===== src/rtl/alu_pkg.sv =====
`default_nettype none
// ============================================================================
//  Module   : alu_pkg
//  Purpose  : Shared constants and types for the ALU decode-and-issue stage.
//  Revision : 1.0 - initial release
// ============================================================================
package alu_pkg;

  // ALU operation codes presented to the execute stage
  localparam logic [3:0] OP_ADD  = 4'b0000;
  localparam logic [3:0] OP_SLL  = 4'b0001;
  localparam logic [3:0] OP_SLT  = 4'b0010;
  localparam logic [3:0] OP_SLTU = 4'b0011;
  localparam logic [3:0] OP_XOR  = 4'b0100;
  localparam logic [3:0] OP_SRL  = 4'b0101;
  localparam logic [3:0] OP_OR   = 4'b0110;
  localparam logic [3:0] OP_AND  = 4'b0111;
  localparam logic [3:0] OP_SUB  = 4'b1000;
  localparam logic [3:0] OP_SRA  = 4'b1101;

  // RV32I major opcodes handled by this stage
  localparam logic [6:0] OPC_OP    = 7'b0110011;
  localparam logic [6:0] OPC_OPIMM = 7'b0010011;

  // funct7 encodings: base form and the sub/sra alternate form
  localparam logic [6:0] F7_BASE = 7'b0000000;
  localparam logic [6:0] F7_ALT  = 7'b0100000;

  // One decoded, issue-ready instruction
  typedef struct packed {
    logic [31:0] a;
    logic [31:0] b;
    logic [3:0]  op;
    logic [4:0]  rd;
    logic        rd_we;
    logic        illegal;
  } issue_entry_t;

  // The alternate-form bit lands in op[3]; funct3 fills the low bits
  function automatic logic [3:0] f3_to_op(input logic [2:0] f3, input logic alt);
    return {alt, f3};
  endfunction

endpackage
`default_nettype wire


===== src/rtl/alu_issue_if.sv =====
`default_nettype none
// ============================================================================
//  Module   : alu_issue_if
//  Purpose  : Upstream (instruction) and downstream (ALU) handshake bundle
//             of the decode-and-issue stage.
//  Revision : 1.0 - initial release
// ============================================================================
interface alu_issue_if;
  // upstream side
  logic        in_valid;
  logic        in_ready;
  logic [31:0] inst;
  logic [31:0] rs1_data;
  logic [31:0] rs2_data;
  // downstream side
  logic        out_valid;
  logic        out_ready;
  logic [31:0] alu_a;
  logic [31:0] alu_b;
  logic [3:0]  alu_op;
  logic [4:0]  rd;
  logic        rd_we;
  logic        illegal;

  // environment view: produces instructions, consumes issued ops
  modport master (
    output in_valid, inst, rs1_data, rs2_data, out_ready,
    input  in_ready, out_valid, alu_a, alu_b, alu_op, rd, rd_we, illegal
  );

  // issue-stage view
  modport slave (
    input  in_valid, inst, rs1_data, rs2_data, out_ready,
    output in_ready, out_valid, alu_a, alu_b, alu_op, rd, rd_we, illegal
  );
endinterface
`default_nettype wire


===== src/rtl/alu_decode.sv =====
`default_nettype none
// ============================================================================
//  Module   : alu_decode
//  Purpose  : Combinational RV32I integer-ALU decoder producing operands,
//             ALU op, destination and an illegal flag.
//  Revision : 1.0 - initial release
// ============================================================================
module alu_decode
  import alu_pkg::*;
(
  input  wire logic [31:0] inst_i,
  input  wire logic [31:0] rs1_data_i,
  input  wire logic [31:0] rs2_data_i,
  output issue_entry_t     entry_o
);

  logic [6:0] opcode;
  logic [2:0] f3;
  logic [6:0] f7;
  logic       legal;
  logic [31:0] a_raw;
  logic [31:0] b_raw;
  logic [3:0]  op_raw;

  assign opcode = inst_i[6:0];
  assign f3     = inst_i[14:12];
  assign f7     = inst_i[31:25];

  // rs1 index is resolved by the register file upstream, not needed here
  logic unused_rs1_idx;
  assign unused_rs1_idx = ^inst_i[19:15];

  // Classify the instruction and select raw operands/op
  always_comb begin
    legal  = 1'b0;
    a_raw  = rs1_data_i;
    b_raw  = rs2_data_i;
    op_raw = OP_ADD;
    case (opcode)
      OPC_OP: begin
        legal  = (f7 == F7_BASE) ||
                 ((f7 == F7_ALT) && ((f3 == 3'b000) || (f3 == 3'b101)));
        op_raw = f3_to_op(f3, f7 == F7_ALT);
      end
      OPC_OPIMM: begin
        case (f3)
          3'b001: begin
            legal  = (f7 == F7_BASE);
            b_raw  = {27'b0, inst_i[24:20]};
            op_raw = OP_SLL;
          end
          3'b101: begin
            legal  = (f7 == F7_BASE) || (f7 == F7_ALT);
            b_raw  = {27'b0, inst_i[24:20]};
            op_raw = f3_to_op(f3, f7 == F7_ALT);
          end
          default: begin
            // addi has no sub form, so op[3] is always clear here
            legal  = 1'b1;
            b_raw  = {{20{inst_i[31]}}, inst_i[31:20]};
            op_raw = f3_to_op(f3, 1'b0);
          end
        endcase
      end
      default: legal = 1'b0;
    endcase
  end

  // Illegal entries still issue, but carry neutral operands and no write
  always_comb begin
    entry_o.rd      = inst_i[11:7];
    entry_o.illegal = ~legal;
    entry_o.a       = legal ? a_raw  : 32'd0;
    entry_o.b       = legal ? b_raw  : 32'd0;
    entry_o.op      = legal ? op_raw : OP_ADD;
    entry_o.rd_we   = legal && (inst_i[11:7] != 5'd0);
  end

endmodule
`default_nettype wire


===== src/rtl/alu_issue.sv =====
`default_nettype none
// ============================================================================
//  Module   : alu_issue
//  Purpose  : Decode-and-issue stage: decodes RV32I ALU instructions and
//             buffers them in a 2-entry FIFO ahead of the ALU.
//  Revision : 1.0 - initial release
// ============================================================================
module alu_issue
  import alu_pkg::*;
#(
  parameter int DEPTH = 2
) (
  input  wire logic   clk,
  input  wire logic   rst,
  input  wire logic   flush,
  alu_issue_if.slave  bus
);

  issue_entry_t dec_entry;
  issue_entry_t mem_q [DEPTH];
  issue_entry_t head;
  logic [1:0]   count_q, count_d;
  logic         wptr_q, wptr_d;
  logic         rptr_q, rptr_d;
  logic         push, pop;

  alu_decode u_decode (
    .inst_i     (bus.inst),
    .rs1_data_i (bus.rs1_data),
    .rs2_data_i (bus.rs2_data),
    .entry_o    (dec_entry)
  );

  // in_ready depends only on stored count, so a pop never opens a full buffer early
  assign bus.in_ready  = (count_q != 2'(DEPTH));
  assign bus.out_valid = (count_q != 2'd0);
  assign push          = bus.in_valid && bus.in_ready && !flush;
  assign pop           = bus.out_valid && bus.out_ready;

  assign head          = mem_q[rptr_q];
  assign bus.alu_a     = head.a;
  assign bus.alu_b     = head.b;
  assign bus.alu_op    = head.op;
  assign bus.rd        = head.rd;
  assign bus.rd_we     = head.rd_we;
  assign bus.illegal   = head.illegal;

  // Next pointer/count state; flush empties the buffer and drops any push
  always_comb begin
    count_d = count_q;
    wptr_d  = wptr_q;
    rptr_d  = rptr_q;
    if (flush) begin
      count_d = 2'd0;
      wptr_d  = 1'b0;
      rptr_d  = 1'b0;
    end else begin
      if (push) wptr_d = ~wptr_q;
      if (pop)  rptr_d = ~rptr_q;
      case ({push, pop})
        2'b10:   count_d = count_q + 2'd1;
        2'b01:   count_d = count_q - 2'd1;
        default: count_d = count_q;
      endcase
    end
  end

  // State and storage registers; reset clears entries so outputs read zero
  always_ff @(posedge clk) begin
    if (rst) begin
      count_q <= 2'd0;
      wptr_q  <= 1'b0;
      rptr_q  <= 1'b0;
      for (int i = 0; i < DEPTH; i++) mem_q[i] <= '0;
    end else begin
      count_q <= count_d;
      wptr_q  <= wptr_d;
      rptr_q  <= rptr_d;
      if (push) mem_q[wptr_q] <= dec_entry;
    end
  end

endmodule
`default_nettype wire


===== src/flat_wrapper.sv =====
// flat-port wrapper written by rule: the top's interface ports become plain ports
module alu_issue_flat import alu_pkg::*;
#(
  parameter int DEPTH = 2
)
  (clk, rst, flush, bus_in_valid, bus_inst, bus_rs1_data, bus_rs2_data, bus_out_ready, bus_in_ready, bus_out_valid, bus_alu_a, bus_alu_b, bus_alu_op, bus_rd, bus_rd_we, bus_illegal);
  alu_issue_if bus_i ();
  input  wire logic clk;
  input  wire logic rst;
  input  wire logic flush;
  input wire logic [$bits(bus_i.in_valid)-1:0] bus_in_valid;
  input wire logic [$bits(bus_i.inst)-1:0] bus_inst;
  input wire logic [$bits(bus_i.rs1_data)-1:0] bus_rs1_data;
  input wire logic [$bits(bus_i.rs2_data)-1:0] bus_rs2_data;
  input wire logic [$bits(bus_i.out_ready)-1:0] bus_out_ready;
  output wire logic [$bits(bus_i.in_ready)-1:0] bus_in_ready;
  output wire logic [$bits(bus_i.out_valid)-1:0] bus_out_valid;
  output wire logic [$bits(bus_i.alu_a)-1:0] bus_alu_a;
  output wire logic [$bits(bus_i.alu_b)-1:0] bus_alu_b;
  output wire logic [$bits(bus_i.alu_op)-1:0] bus_alu_op;
  output wire logic [$bits(bus_i.rd)-1:0] bus_rd;
  output wire logic [$bits(bus_i.rd_we)-1:0] bus_rd_we;
  output wire logic [$bits(bus_i.illegal)-1:0] bus_illegal;
  assign bus_i.in_valid = bus_in_valid;
  assign bus_i.inst = bus_inst;
  assign bus_i.rs1_data = bus_rs1_data;
  assign bus_i.rs2_data = bus_rs2_data;
  assign bus_i.out_ready = bus_out_ready;
  assign bus_in_ready = bus_i.in_ready;
  assign bus_out_valid = bus_i.out_valid;
  assign bus_alu_a = bus_i.alu_a;
  assign bus_alu_b = bus_i.alu_b;
  assign bus_alu_op = bus_i.alu_op;
  assign bus_rd = bus_i.rd;
  assign bus_rd_we = bus_i.rd_we;
  assign bus_illegal = bus_i.illegal;
  alu_issue #(.DEPTH(DEPTH)) u_core (.clk(clk), .rst(rst), .flush(flush), .bus(bus_i));
endmodule

===== config.mk =====
export PLATFORM = ihp-sg13g2
export DESIGN_NAME = alu_issue_flat
export DESIGN_NICKNAME = d
export VERILOG_FILES = /design/src/rtl/alu_pkg.sv /design/src/rtl/alu_issue_if.sv /design/src/rtl/alu_decode.sv /design/src/rtl/alu_issue.sv /design/src/flat_wrapper.sv
export SDC_FILE = /design/constraint.sdc
export NUM_CORES = 1
export LEC_CHECK = 0
export BUFFER_PORTS_ARGS = -buffer_cell sg13g2_buf_2
export CELL_PAD_IN_SITES_DETAIL_PLACEMENT = 0
export CELL_PAD_IN_SITES_GLOBAL_PLACEMENT = 1
export CORE_MARGIN = 20
export CORE_UTILIZATION = 30
export CTS_CLUSTER_DIAMETER = 150
export CTS_CLUSTER_SIZE = 5
export DETAILED_ROUTE_END_ITERATION = 10
export GPL_ROUTABILITY_DRIVEN = 0
export PLACE_DENSITY = 0.7
export RECOVER_POWER = 100
export SLEW_MARGIN = 40
export SYNTH_ARGS = -nofsm -noshare
export SYNTH_HDL_FRONTEND = slang
export SYNTH_SLANG_ARGS = --single-unit

===== constraint.sdc =====
create_clock -name clk -period 1.95 [get_ports clk]
set_clock_uncertainty 0.2 [all_clocks]
set_input_delay 0.0975 -clock clk [delete_from_list [all_inputs] [get_ports clk]]
set_output_delay 0.0975 -clock clk [all_outputs]
set_load 0.02 [all_outputs]

== Word-level counts from Yosys, hierarchy flattened ==
Memories as Yosys holds them, arrays and structs flattened. A register that Yosys moved wholly into a read port is not among the register bits.
Cells that the tools add are included.

* Memories kept: 1
* Bits in writable memories: 150
* Input bits: 101
* Register bits: 4
* Word-level logic and storage cells: 54

* Add/sub/neg operators: 2
* Equality and inequality tests: 8
* Muxes and demuxes: 20
* Reduce and logical (&&, ||, !) cells: 17
* Bitwise gates (word level): 3

{| class="wikitable"
|+ Memory list
! memory !! words !! bits a word !! read ports !! clocked after Yosys merged registers in !! write ports !! RTL line !! source
|-
| u_core.mem_q || 2 || 75 || 1 || 1 || 2 || alu_issue.sv:20 || <nowiki>issue_entry_t mem_q [DEPTH];</nowiki>
|}

{| class="wikitable"
|+ Operators with widths
! cell !! number
|-
| 32-bit 2-to-1 mux || 4
|-
| 75-bit 2-to-1 mux || 1
|-
| 75-bit OR reduction || 1
|-
| 4-bit one-hot mux with 2 select lines || 2
|-
| 7-bit by 6-bit equality test with 1-bit output, second input constant || 2
|-
| 1-bit 2-to-1 mux || 9
|-
| 7-bit by 5-bit equality test with 1-bit output, second input constant || 1
|-
| 7-bit logical NOT || 1
|-
| 1-bit logical AND || 5
|-
| 5-bit nonzero test || 1
|-
| 4-bit 2-to-1 mux || 1
|-
| 1-bit one-hot mux with 2 select lines || 2
|-
| 2-bit one-hot mux with 2 select lines || 1
|-
| 2-bit nonzero test || 2
|-
| 2-bit OR reduction || 2
|-
| 3-bit by 1-bit equality test with 1-bit output, second input constant || 1
|-
| 3-bit equality test, second input constant || 1
|-
| 3-bit logical NOT || 1
|-
| 1-bit logical OR || 3
|-
| 1-bit NOT || 3
|-
| 2-bit by 1-bit adder with 2-bit output, second input constant || 1
|-
| 2-bit by 1-bit equality test with 1-bit output, second input constant || 1
|-
| 2-bit equality test, second input constant || 1
|-
| 2-bit inequality test, second input constant || 1
|-
| other kinds (2) || 2
|}

== Depth between registers and ports, before layout ==
Gate-level depths: netlist (run 1).

* Depth in word-level cells: 8
* Mapped depth: 9
* Gate-level depth less buffers: 6

== By module ==
Synthesis (run 1) repeated with hierarchy kept, for this count alone.

* Cells, all modules: 835
* Area, all modules: 14661.3 um^2

{| class="wikitable"
|+ By module, submodules not included
! module !! sequential area each (um^2) !! times used !! cells an instance !! area each (um^2)
|-
| alu_issue || 7593.3 || 1 || 680 || 12953.0
|-
| alu_decode || 0.0 || 1 || 155 || 1708.3
|}

== Worst setup path before layout (run 1) ==
Ideal clock, no wire load.

* Kind: register to register
* From: register u_core.count_q[1]
* To: memory u_core.mem_q[1][54] (netlist bit)
* Clock period less this slack: 1.400 ns
* Cell stages (with the launch flop): 10
* Arrival time: 1.074 ns
* Data required time: 1.624 ns
* Library setup time: 0.126 ns
* Slack: 0.550 ns
* Cells stage by stage: dfrbpq_1 -> nor2b_2 -> inv_1 -> nand4_1 -> nor2_1 -> a22oi_1 -> buf_4 -> buf_16 -> buf_8 -> o21ai_1

{| class="wikitable"
|+ RTL lines
! what !! RTL line !! source
|-
| start, declared || alu_issue.sv:22 || <nowiki>logic [1:0] count_q, count_d;</nowiki>
|-
| start signal, assigned || alu_issue.sv:76 || <nowiki>count_q <= count_d;</nowiki>
|-
| end, declared || alu_issue.sv:20 ||
|}

==> results of run 1 <==
==> layer usage <==
| metal | GRT usage | wire length [um] | vias to the layer above |
|---|---|---|---|
| Metal1 | - | - | 3475 |
| Metal2 | 0.161 | 16500 | 2821 |
| Metal3 | 0.113 | 14600 | 45 |
| Metal4 | 0.0000698 | 237 | 0 |
| Metal5 | 0 | 0 | - |
==> critical path, delay by kind of cell <==
family	cells	cell delay, ns
buffers and inverters	6	1.27
AND/OR/NAND/NOR	2	0.23
AO/OA/AOI/OAI	2	0.22
XOR/XNOR	1	0.08
==> sequential cells by signal, indices dropped and copies added, names as in the netlist, named ones only <==
register and cells:
u_core.wptr_q 1, u_core.count_q 2, u_core.mem_q 150, u_core.rptr_q 1
==> layout make-up <==
| class | count | area share |
|---|---|---|
| clock buffer | 49 | 0.0775 |
| clock inverter | 5 | 0.00140 |
| inverter | 46 | 0.0130 |
| multi-input combinational | 484 | 0.250 |
| sequential | 155 | 0.391 |
| tie | 155 | 0.0580 |
| timing repair buffer | 367 | 0.209 |
==> report_power, final <==
group	internal [mW]	switching (mW)	total (mW)
combinational	0.211	0.188	0.399
sequential	4.32	0.00526	4.33
clock	2.44	1.09	3.53
total	6.97	1.28	8.26
==> metrics by stage <==
stage / cells / instance area, um2 / util / hold slack [ns] / power, mW
2_1_floorplan: 893 / 14400 / - / -0.00693 / 4.51
3_3_place_gp: 1098 / 16100 / 0.376 / 0.0705 / 4.64
3_5_place_dp: 1098 / 16100 / 0.376 / 0.0756 / 4.64
4_1_cts: 1258 / 19400 / 0.452 / 0.0405 / 8.32
5_1_grt: 1261 / 19400 / 0.452 / 0.0712 / 8.51
6_report: 1261 / 19400 / 0.452 / 0.0599 / 8.26
==> cells in the final DEF, fill, tap and decap left out, types with 2 or more instances in the layout <==
cell,count
mux2_1,75
buf_1,95
nor2_2,3
xnor2_1,3
a22oi_1,7
dfrbpq_1,155
a21oi_1,38
inv_1,50
nand3_1,4
buf_2,152
nand2_1,156
buf_16,16
nand2b_1,6
nor2_1,15
dlygate4sd3_1,106
buf_4,9
nor4_2,2
o21ai_1,147
tiehi,155
nor3_1,3
nand4_1,2
and2_1,13
buf_8,38
nor2b_2,2
==> worst paths after layout <==
check                         to  slack [ns]  depth (start not counted)
max reg2reg   u_core.mem_q[1][5]        0.09                          8
max          u_core.mem_q[1][53]        0.08                         11
min          u_core.mem_q[0][12]        0.06                          7
min reg2reg  u_core.mem_q[1][56]        0.08                          2
==> kinds of logic after synthesis <==
kind of cell,count (synthesis),synth area share
XOR/XNOR,3,0.00328
AO/OA/AOI/OAI,193,0.133
buffers and inverters,99,0.0633
flip-flops,155,0.571
AND/OR/NAND/NOR,213,0.126
other,1,0.000546
multiplexers,75,0.102
==> timing repair <==
action,4_1_cts,5_1_grt
hold buffers,106,0
setup endpoints to repair,0,72
gates resized for setup,0,9
setup buffers,0,3
hold endpoints to repair,155,0
==> reports/results.md, run 1 <==
## Status
- **status** finished with violations
- **failing checks** fanout limit

## Routing
- **remaining number of nets flagged by the antenna check after routing** 0
- **Initial DRC Count** 192
- **detail-routed via count per cell** 5.03
- **remaining design rule violation count** 0
- **wire length per cell** 24.9 um
- **aggregate routed wire length** 31.4 mm
- **total number of vias** 6341
- **TritonRoute pass-1 iters** 4

## Synthesis
- **synthesized area** 13300 um2
- **top_reg_cell synth** dfrbpq_1
- **synth unique cells** 31
- **mean instance size in the synthesized netlist** 18.0 um2
- **Mapped Cells** 739
- **yosys synthesis warning count** 1
- **sequential cell area fraction in the yosys report** 0.571
- **flip-flop and latch count after synthesis** 155
- **cell type contributing the most total cell area after synthesis** dfrbpq_1
- **dominant cell by count in the synthesized netlist** nand2_1
- **leading cell types by total area after synthesis** dfrbpq_1, mux2_1, o21ai_1, nand2_1, a21oi_1
- **top cell type's share of synthesized area** 0.571
- **commonest cells in the netlist** nand2_1, dfrbpq_1, o21ai_1, mux2_1, inv_1

## Floorplan
- **top-level port count** 178
- **row count** 54
- **starting utilization of the core area** 0.310
- **die area** 62700 um2
- **chip width** 250 um
- **core region area** 42900 um2
- **DIE HEIGHT** 250 um
- **count of inserted tapcells** 0

## Final layout
- **area of the multi-input gates** 4850 um2
- **fraction of layout instances using a drive strength above 1** 0.178
- **Reg area** 7590 um2
- **number of diodes added for antenna fixing** 0
- **Fill cells** 2618
- **Area Overhead vs Synth** 46.0%
- **number of nets in the final layout** 1359

## Clock network
- **Worst-Skew Late Latency** 0.37 ns
- **clk sinks** 155
- **H-tree depth** 5
- **clock transition at the register clock pins on the worst setup and hold paths after CTS** 0.03 ns
- **CTS Buffer Depth** 3
- **TritonCTS clock tree** built
- **root buffer selected by CTS** buf_8
- **cts bufs inserted** 49

## STA
- **smallest setup slack after layout** 0.0784 ns
- **Fmax achieved** 0.534 GHz
- **Period Utilization, post-route** 0.960
- **Fin Setup TNS** 0 ns
- **minimum period implied by the final worst setup slack** 1.87 ns
- **pins over their slew limit** 0
- **normalized max-slew margin** 0.838
- **slew of the pin with the lowest slew margin** 0.407 ns
- **count of endpoints failing hold in the final timing report** 0
- **max-fanout violation count** 1
- **# setup viols final** 0

## Global routing
- **global-route wire length before repair** 48.3 mm
- **antenna violations before repair** 0
- **number of global-route vias before repair** 7030
- **largest net degree at the start of global routing** 17
- **GRT Overall Usage** 0.0674
- **GR Overflow Total** 0

## Worst hold path
- **worst hold start** bus_inst[28]
- **worst min path class** in -> reg

## Placement
- **count of input and output buffers** 172
- **worst slack after detailed placement** 0.242 ns
- **hpwl dp** 23.9 mm

## Critical path
- **kind of critical path** in -> reg
- **worst-path cell chain** dlygate4sd3_1 -> buf_2 -> xnor2_1 -> nand3b_1 -> dlygate4sd3_1 -> nor4_2 -> a22oi_1 -> buf_1 -> buf_4 -> buf_4 -> o21ai_1
- **Worst EP required** 1.98 ns
- **Worst setup EP type** flip-flop
- **Crit Reg-Reg Startpoint** u_core.count_q[1]
- **Crit-path slowest cell** dlygate4sd3_1
- **Crit path arrival time** 1.91 ns
- **Critical path origin** bus_inst[12]
- **critical path startpoint category** input port
- **Largest stage delay, worst path** 0.40 ns
- **CP max FO** 8

## Pwr
- **Pleak** 1590 nW
- **worst supply voltage drop on vdd** 12300 uV
- **total power per unit cell area** 425 nW/um2

## Run
- **max_cap viols** 0

No activity file was read; power rests on OpenSTA's default activity.
==> run 2, diff against run 1 <==
--- a/config.mk
+++ b/config.mk
@@ -19,4 +19,5 @@
 export SLEW_MARGIN = 40
 export SYNTH_ARGS = -nofsm -noshare
 export SYNTH_HDL_FRONTEND = slang
+export SYNTH_HIERARCHICAL = 1
 export SYNTH_SLANG_ARGS = --single-unit
==> run 2 against run 1 <==
Effect of this change: the flow still finishes with violations (fanout limit); flip-flop and latch count unchanged; via count up 7.5%; global-route usage down 0.094 points; synthesized cell count up 13%; fmax up 2.8%; sequential power about the same; final cell count up 6.9%; critical path type unchanged; critical endpoint is now u_core/mem_q[0][74].
==> reports/results.md, run 2 <==
## Status
- **status** finished with violations
- **failing checks** fanout limit

## Critical path
- **Reg2Reg Depth** 8
- **Worst setup EP type** flip-flop
- **CP max FO** 8
- **worst reg2reg endpoint** u_core/mem_q[1][62]
- **kind of critical path** in -> reg
- **Crit path arrival time** 1.87 ns
- **Crit Reg-Reg Startpoint** u_core/count_q[1]
- **critical path startpoint category** input port
- **minimum setup slack among reg-to-reg paths** 0.17 ns
- **Worst EP required** 2.00 ns

## Synthesis
- **Mapped Cells** 835
- **synth unique cells** 34
- **top cell type's share of synthesized area** 0.518
- **top_reg_cell synth** dfrbpq_1
- **yosys synthesis warning count** 5
- **leading cell types by total area after synthesis** dfrbpq_1, mux2_1, and2_1, a21o_1, o21ai_1
- **commonest cells in the netlist** dfrbpq_1, and2_1, mux2_1, inv_1, nand2_1
- **flip-flop and latch count after synthesis** 155
- **sequential cell area fraction in the yosys report** 0.518
- **mean instance size in the synthesized netlist** 17.6 um2
- **cell type contributing the most total cell area after synthesis** dfrbpq_1
- **synthesized area** 14700 um2
- **dominant cell by count in the synthesized netlist** dfrbpq_1

## Worst hold path
- **hold path endpoint** u_core/mem_q[1][22]
- **worst min path class** in -> reg
- **hold-critical path depth** 7
- **worst hold start** bus_inst[1]

## Floorplan
- **row count** 57
- **core region area** 47600 um2
- **die area** 68200 um2
- **starting utilization of the core area** 0.308
- **top-level port count** 178
- **DIE HEIGHT** 261 um
- **chip width** 261 um
- **count of inserted tapcells** 0

## Routing
- **Initial DRC Count** 218
- **total number of vias** 6817
- **wire length per cell** 25.2 um
- **aggregate routed wire length** 33.9 mm
- **remaining number of nets flagged by the antenna check after routing** 0
- **detail-routed via count per cell** 5.06
- **TritonRoute pass-1 iters** 4
- **remaining design rule violation count** 0

## Run
- **max_cap viols** 0

## Clock network
- **CTS Buffer Depth** 3
- **clock transition at the register clock pins on the worst setup and hold paths after CTS** 0.03 ns
- **Worst-Skew Late Latency** 0.37 ns
- **cts bufs inserted** 49
- **clk sinks** 155
- **setup repair bufs after CTS** 0
- **TritonCTS clock tree** built
- **root buffer selected by CTS** buf_8
- **H-tree depth** 5

## STA
- **worst hold slack after final layout** 0.0463 ns
- **minimum period implied by the final worst setup slack** 1.82 ns
- **normalized max-slew margin** 0.842
- **Fin Setup TNS** 0 ns
- **Period Utilization, post-route** 0.934
- **max-fanout violation count** 1
- **count of endpoints failing hold in the final timing report** 0
- **Fmax achieved** 0.549 GHz
- **slew of the pin with the lowest slew margin** 0.397 ns
- **RSZ-0062 raised after global routing** no
- **pins over their slew limit** 0
- **# setup viols final** 0

## Placement
- **number of cells in the design after placement** 1201
- **placed instance area** 17500 um2
- **hpwl dp** 25.6 mm
- **count of input and output buffers** 172

## Final layout
- **final std cell area, no fill** 20400 um2
- **post-route non-filler standard cell count** 1348
- **number of nets in the final layout** 1446
- **flip-flop count of the largest register after layout** 150
- **fraction of layout instances using a drive strength above 1** 0.130
- **Top Registers** u_core/mem_q (150), u_core/count_q (2)
- **Area Overhead vs Synth** 39.2%
- **Top reg by flops** u_core/mem_q
- **number of diodes added for antenna fixing** 0
- **most frequent standard cell in the layout excluding fill and tap cells** buf_1
- **most frequent cells in the layout** buf_1, dfrbpq_1, tiehi

## Global routing
- **number of global-route vias before repair** 7481
- **GR Overflow Total** 0
- **global-route wire length before repair** 52.2 mm
- **largest net degree at the start of global routing** 17
- **antenna violations before repair** 0
- **GRT Overall Usage** 0.0664

## Pwr
- **worst supply voltage drop on vdd** 5490 uV
- **Pleak** 1820 nW
- **total power per unit cell area** 406 nW/um2

run 2: cell types whose count changed after synthesis, moves of 10 or more:
cell,previous run,this run
a21o_1,1,76
buf_2,3,23
o21ai_1,147,76
inv_1,46,82
a21oi_1,38,5
and2_1,13,122
nor2b_1,1,19
buf_1,34,24
a22oi_1,7,23
nand2_1,156,80
mux2_1,75,86
run 2: how the worst max path moves through the flow:
| stage | startpoint | endpoint | cells after the start |
|---|---|---|---|
| after global routing | u_core/count_q[1] | u_core/mem_q[1][62] | 8 |
| after CTS | u_core/count_q[1] | u_core/mem_q[1][62] | 8 |
| after detailed placement | bus_inst[28] | u_core/mem_q[0][72] | 10 |
| final | bus_inst[13] | u_core/mem_q[0][74] | 11 |
| after floorplan | bus_inst[2] | u_core/mem_q[0][34] | 8 |
| after global placement | bus_inst[12] | u_core/mem_q[0][72] | 10 |
run 2: metal layers:
metal / track usage / wire length [um]
Metal2: 0.167 / 18700
Metal3: 0.105 / 14800
Metal4: 0 / 440
Metal5: 0 / 0
run 2: worst max-delay path, cell delays in order:
cell and delay (ns):
dlygate4sd3_1 0.35, buf_2 0.10, nand2b_1 0.16, nand2_1 0.11, a221oi_1 0.20, buf_1 0.25
buf_2 0.16, buf_2 0.14, and2_1 0.13, and2_1 0.09, a21o_1 0.06
run 2: cell families (layout without fill, tap and decap cells):
logic type | after synthesis | in the layout | share of synthesized area
AOI/OAI and AO/OA | 181 | 181 | 0.134
xor gates and xnor gates | 2 | 2 | 0.00198
and+or+nand+nor | 264 | 264 | 0.161
muxes | 86 | 86 | 0.106
buffers and inverters | 146 | 505 | 0.0783
DFF | 155 | 155 | 0.518
other | 1 | 155 | 0.000495
run 2: timing repair:
item | 4_1_cts | 5_1_grt
hold endpoints to repair | 153 | 0
hold buffers | 93 | 0
gates resized for setup | 0 | 1
endpoints found under the setup margin | 0 | 1
run 2: metrics by stage:
step,util,setup slack (ns),power (mW)
after floorplan,-,0.659,4.53
after global placement,0.368,0.258,4.66
after detailed placement,0.368,0.259,4.67
after CTS,0.432,0.0905,8.37
after global routing,0.429,0.0120,8.56
final,0.429,0.129,8.28
run 2: area by class of cell:
type	count	area (um2)
fill	2915	27200
sequential	155	7590
multi-input combinational	533	5890
timing repair buffer	369	3830
clock buffer	49	1500
tie	155	1120
inverter	82	446
clock inverter	5	27.2
run 2: report_power, final:
group	internal (mW)	total, mW	switching (mW)
clock	2.44	3.55	1.11
combinational	0.215	0.409	0.193
sequential	4.32	4.33	0.00570
==> run 3, diff against run 2 <==
==> constraint.sdc (replaced) <==
create_clock -name clk -period 2 [get_ports clk]
set_clock_uncertainty 0.2 [all_clocks]
set_input_delay 0.1 -clock clk [delete_from_list [all_inputs] [get_ports clk]]
set_output_delay 0.1 -clock clk [all_outputs]
set_load 0.02 [all_outputs]
==> run 3 against run 2 <==
Effect of this change: the flow still finishes with violations (fanout limit); cell area is essentially flat; non-clock buffer count grew 2; sequential power shrank 3%; utilization about the same; setup slack gained 0.024 ns; flip-flop and latch count stayed put; die area unchanged.
==> reports/results.md, run 3 (synthesized netlist as in run 2, its figures left out) <==
## Final layout
- **post-route non-filler standard cell count** 1350
- **most frequent standard cell in the layout excluding fill and tap cells** buf_1
- **most frequent cells in the layout** buf_1, dfrbpq_1, tiehi
- **Fill cells** 2977
- **Top Registers** u_core/mem_q (150), u_core/count_q (2)
- **Reg area** 7590 um2
- **flip-flop count of the largest register after layout** 150
- **area of the multi-input gates** 5900 um2
- **Top reg by flops** u_core/mem_q
- **Area Overhead vs Synth** 39.2%
- **number of nets in the final layout** 1448
- **number of diodes added for antenna fixing** 0
- **fraction of layout instances using a drive strength above 1** 0.123

## Clock network
- **TritonCTS clock tree** built
- **clk sinks** 155
- **root buffer selected by CTS** buf_8
- **Worst-Skew Late Latency** 0.38 ns
- **H-tree depth** 5
- **CTS Buffer Depth** 3
- **cts bufs inserted** 49
- **clock transition at the register clock pins on the worst setup and hold paths after CTS** 0.03 ns

## Floorplan
- **core region area** 47600 um2
- **row count** 57
- **starting utilization of the core area** 0.308
- **chip width** 261 um
- **die area** 68200 um2
- **DIE HEIGHT** 261 um
- **top-level port count** 178
- **count of inserted tapcells** 0

## STA
- **slew of the pin with the lowest slew margin** 0.436 ns
- **max-fanout violation count** 1
- **smallest setup slack after layout** 0.153 ns
- **count of endpoints failing hold in the final timing report** 0
- **Fmax achieved** 0.541 GHz
- **RSZ-0062 raised after global routing** no
- **Period Utilization, post-route** 0.924
- **normalized max-slew margin** 0.826
- **Fin Setup TNS** 0 ns
- **# setup viols final** 0
- **minimum period implied by the final worst setup slack** 1.85 ns
- **pins over their slew limit** 0

## Global routing
- **largest net degree at the start of global routing** 17
- **GR Overflow Total** 0
- **number of global-route vias before repair** 7432
- **GRT Overall Usage** 0.0666
- **antenna violations before repair** 0
- **global-route wire length before repair** 52.5 mm

## Routing
- **remaining design rule violation count** 0
- **wire length per cell** 25.1 um
- **aggregate routed wire length** 33.9 mm
- **TritonRoute pass-1 iters** 4
- **wire length on Metal2** 18.9 mm
- **Initial DRC Count** 230
- **detail-routed via count per cell** 5.11
- **length of routed Metal3 wiring** 14.6 mm
- **remaining number of nets flagged by the antenna check after routing** 0
- **total number of vias** 6895
- **WL Metal4** 438 um

## Worst hold path
- **hold path endpoint** u_core/mem_q[1][30]
- **worst min path class** in -> reg
- **worst hold start** bus_inst[1]
- **hold-critical path depth** 7

## Critical path
- **Critical path origin** bus_inst[12]
- **Reg2Reg Depth** 7
- **Worst EP required** 2.06 ns
- **kind of critical path** in -> reg
- **critical path startpoint category** input port
- **Crit Reg-Reg Startpoint** u_core/count_q[1]
- **Crit path arrival time** 1.91 ns
- **CP max FO** 8
- **worst reg2reg endpoint** u_core/mem_q[1][3]
- **Worst setup EP type** flip-flop
- **minimum setup slack among reg-to-reg paths** 0.25 ns

## Pwr
- **sequential share of power** 0.522
- **Net Sw Frac** 0.158
- **Pleak** 1810 nW
- **cell internal power dissipation** 6.80 mW
- **combinational cell fraction of total power** 0.049
- **power dissipated by switching net loads** 1.28 mW
- **worst supply voltage drop on vdd** 7490 uV
- **part of the total power dissipated in the clock network** 0.429
- **total power per unit cell area** 396 nW/um2

## Placement
- **number of cells in the design after placement** 1200
- **count of input and output buffers** 172
- **hpwl dp** 26.1 mm
- **worst slack after detailed placement** 0.305 ns

## Run
- **max_cap viols** 0

## Status
- **status** finished with violations
- **failing checks** fanout limit

## run 3: changes by cell type in the layout (fill, tap and decap cells not counted), sizes merged
| cell | previous run | this run |
|---|---|---|
| dlygate4sd3 | 93 | 96 |
| buf | 325 | 324 |
## run 3: final cells by class
type	count	area share
tie	155	0.0551
timing repair buffer	371	0.187
multi-input combinational	533	0.289
sequential	155	0.372
inverter	82	0.0219
clock buffer	49	0.0737
clock inverter	5	0.00133
## run 3: repair_timing
item | CTS | global route
setup buffers | 0 | 0
resized for setup | 0 | 0
endpoints found under the hold margin | 153 | 0
hold buffers | 96 | 0
## run 3: power groups by stage
stage	Clock, mW	Sequential, mW	Combinational, mW
2_1_floorplan	0	4.25	0.161
3_5_place_dp	0	4.25	0.291
4_1_cts	3.53	4.22	0.402
5_1_grt	3.69	4.22	0.439
3_3_place_gp	0	4.25	0.291
6_report	3.47	4.22	0.399
## run 3: worst max path at each step
stage	cells after the start	slack, ns	endpoint
5_1_grt	12	0.06	u_core/mem_q[1][70]
3_3_place_gp	10	0.29	u_core/mem_q[0][41]
4_1_cts	12	0.19	u_core/mem_q[1][70]
3_5_place_dp	10	0.30	u_core/mem_q[0][41]
2_1_floorplan	8	0.71	u_core/mem_q[0][34]
6_report	12	0.15	u_core/mem_q[1][70]
## run 3: stage by stage
| step | instance area (um2) | hold slack [ns] | total power, mW | utilization |
|---|---|---|---|---|
| 2_1_floorplan | 15800 | 0.0325 | 4.41 | - |
| 3_3_place_gp | 17500 | 0.0799 | 4.55 | 0.367 |
| 3_5_place_dp | 17500 | 0.0851 | 4.55 | 0.367 |
| 4_1_cts | 20600 | 0.0391 | 8.15 | 0.433 |
| 5_1_grt | 20400 | 0.00249 | 8.34 | 0.429 |
| 6_report | 20400 | 0.0520 | 8.08 | 0.429 |
## run 3: critical path, stage by stage
cell and delay (ns):
dlygate4sd3_1 0.35, buf_1 0.12, nor2b_1 0.15, a22oi_1 0.10
a221oi_1 0.14, buf_2 0.16, buf_8 0.12, buf_1 0.09
and2_1 0.11, nand2_1 0.05, o21ai_1 0.04, dlygate4sd3_1 0.38
## run 3: metal layers
| metal | vias up | part of all wire | global-route usage |
|---|---|---|---|
| Metal2 | 3098 | 0.56 | 0.171 |
| Metal3 | 64 | 0.43 | 0.103 |
| Metal5 | - | 0 | 0 |
| Metal1 | 3733 | - | - |
| Metal4 | 0 | 0.013 | 0 |
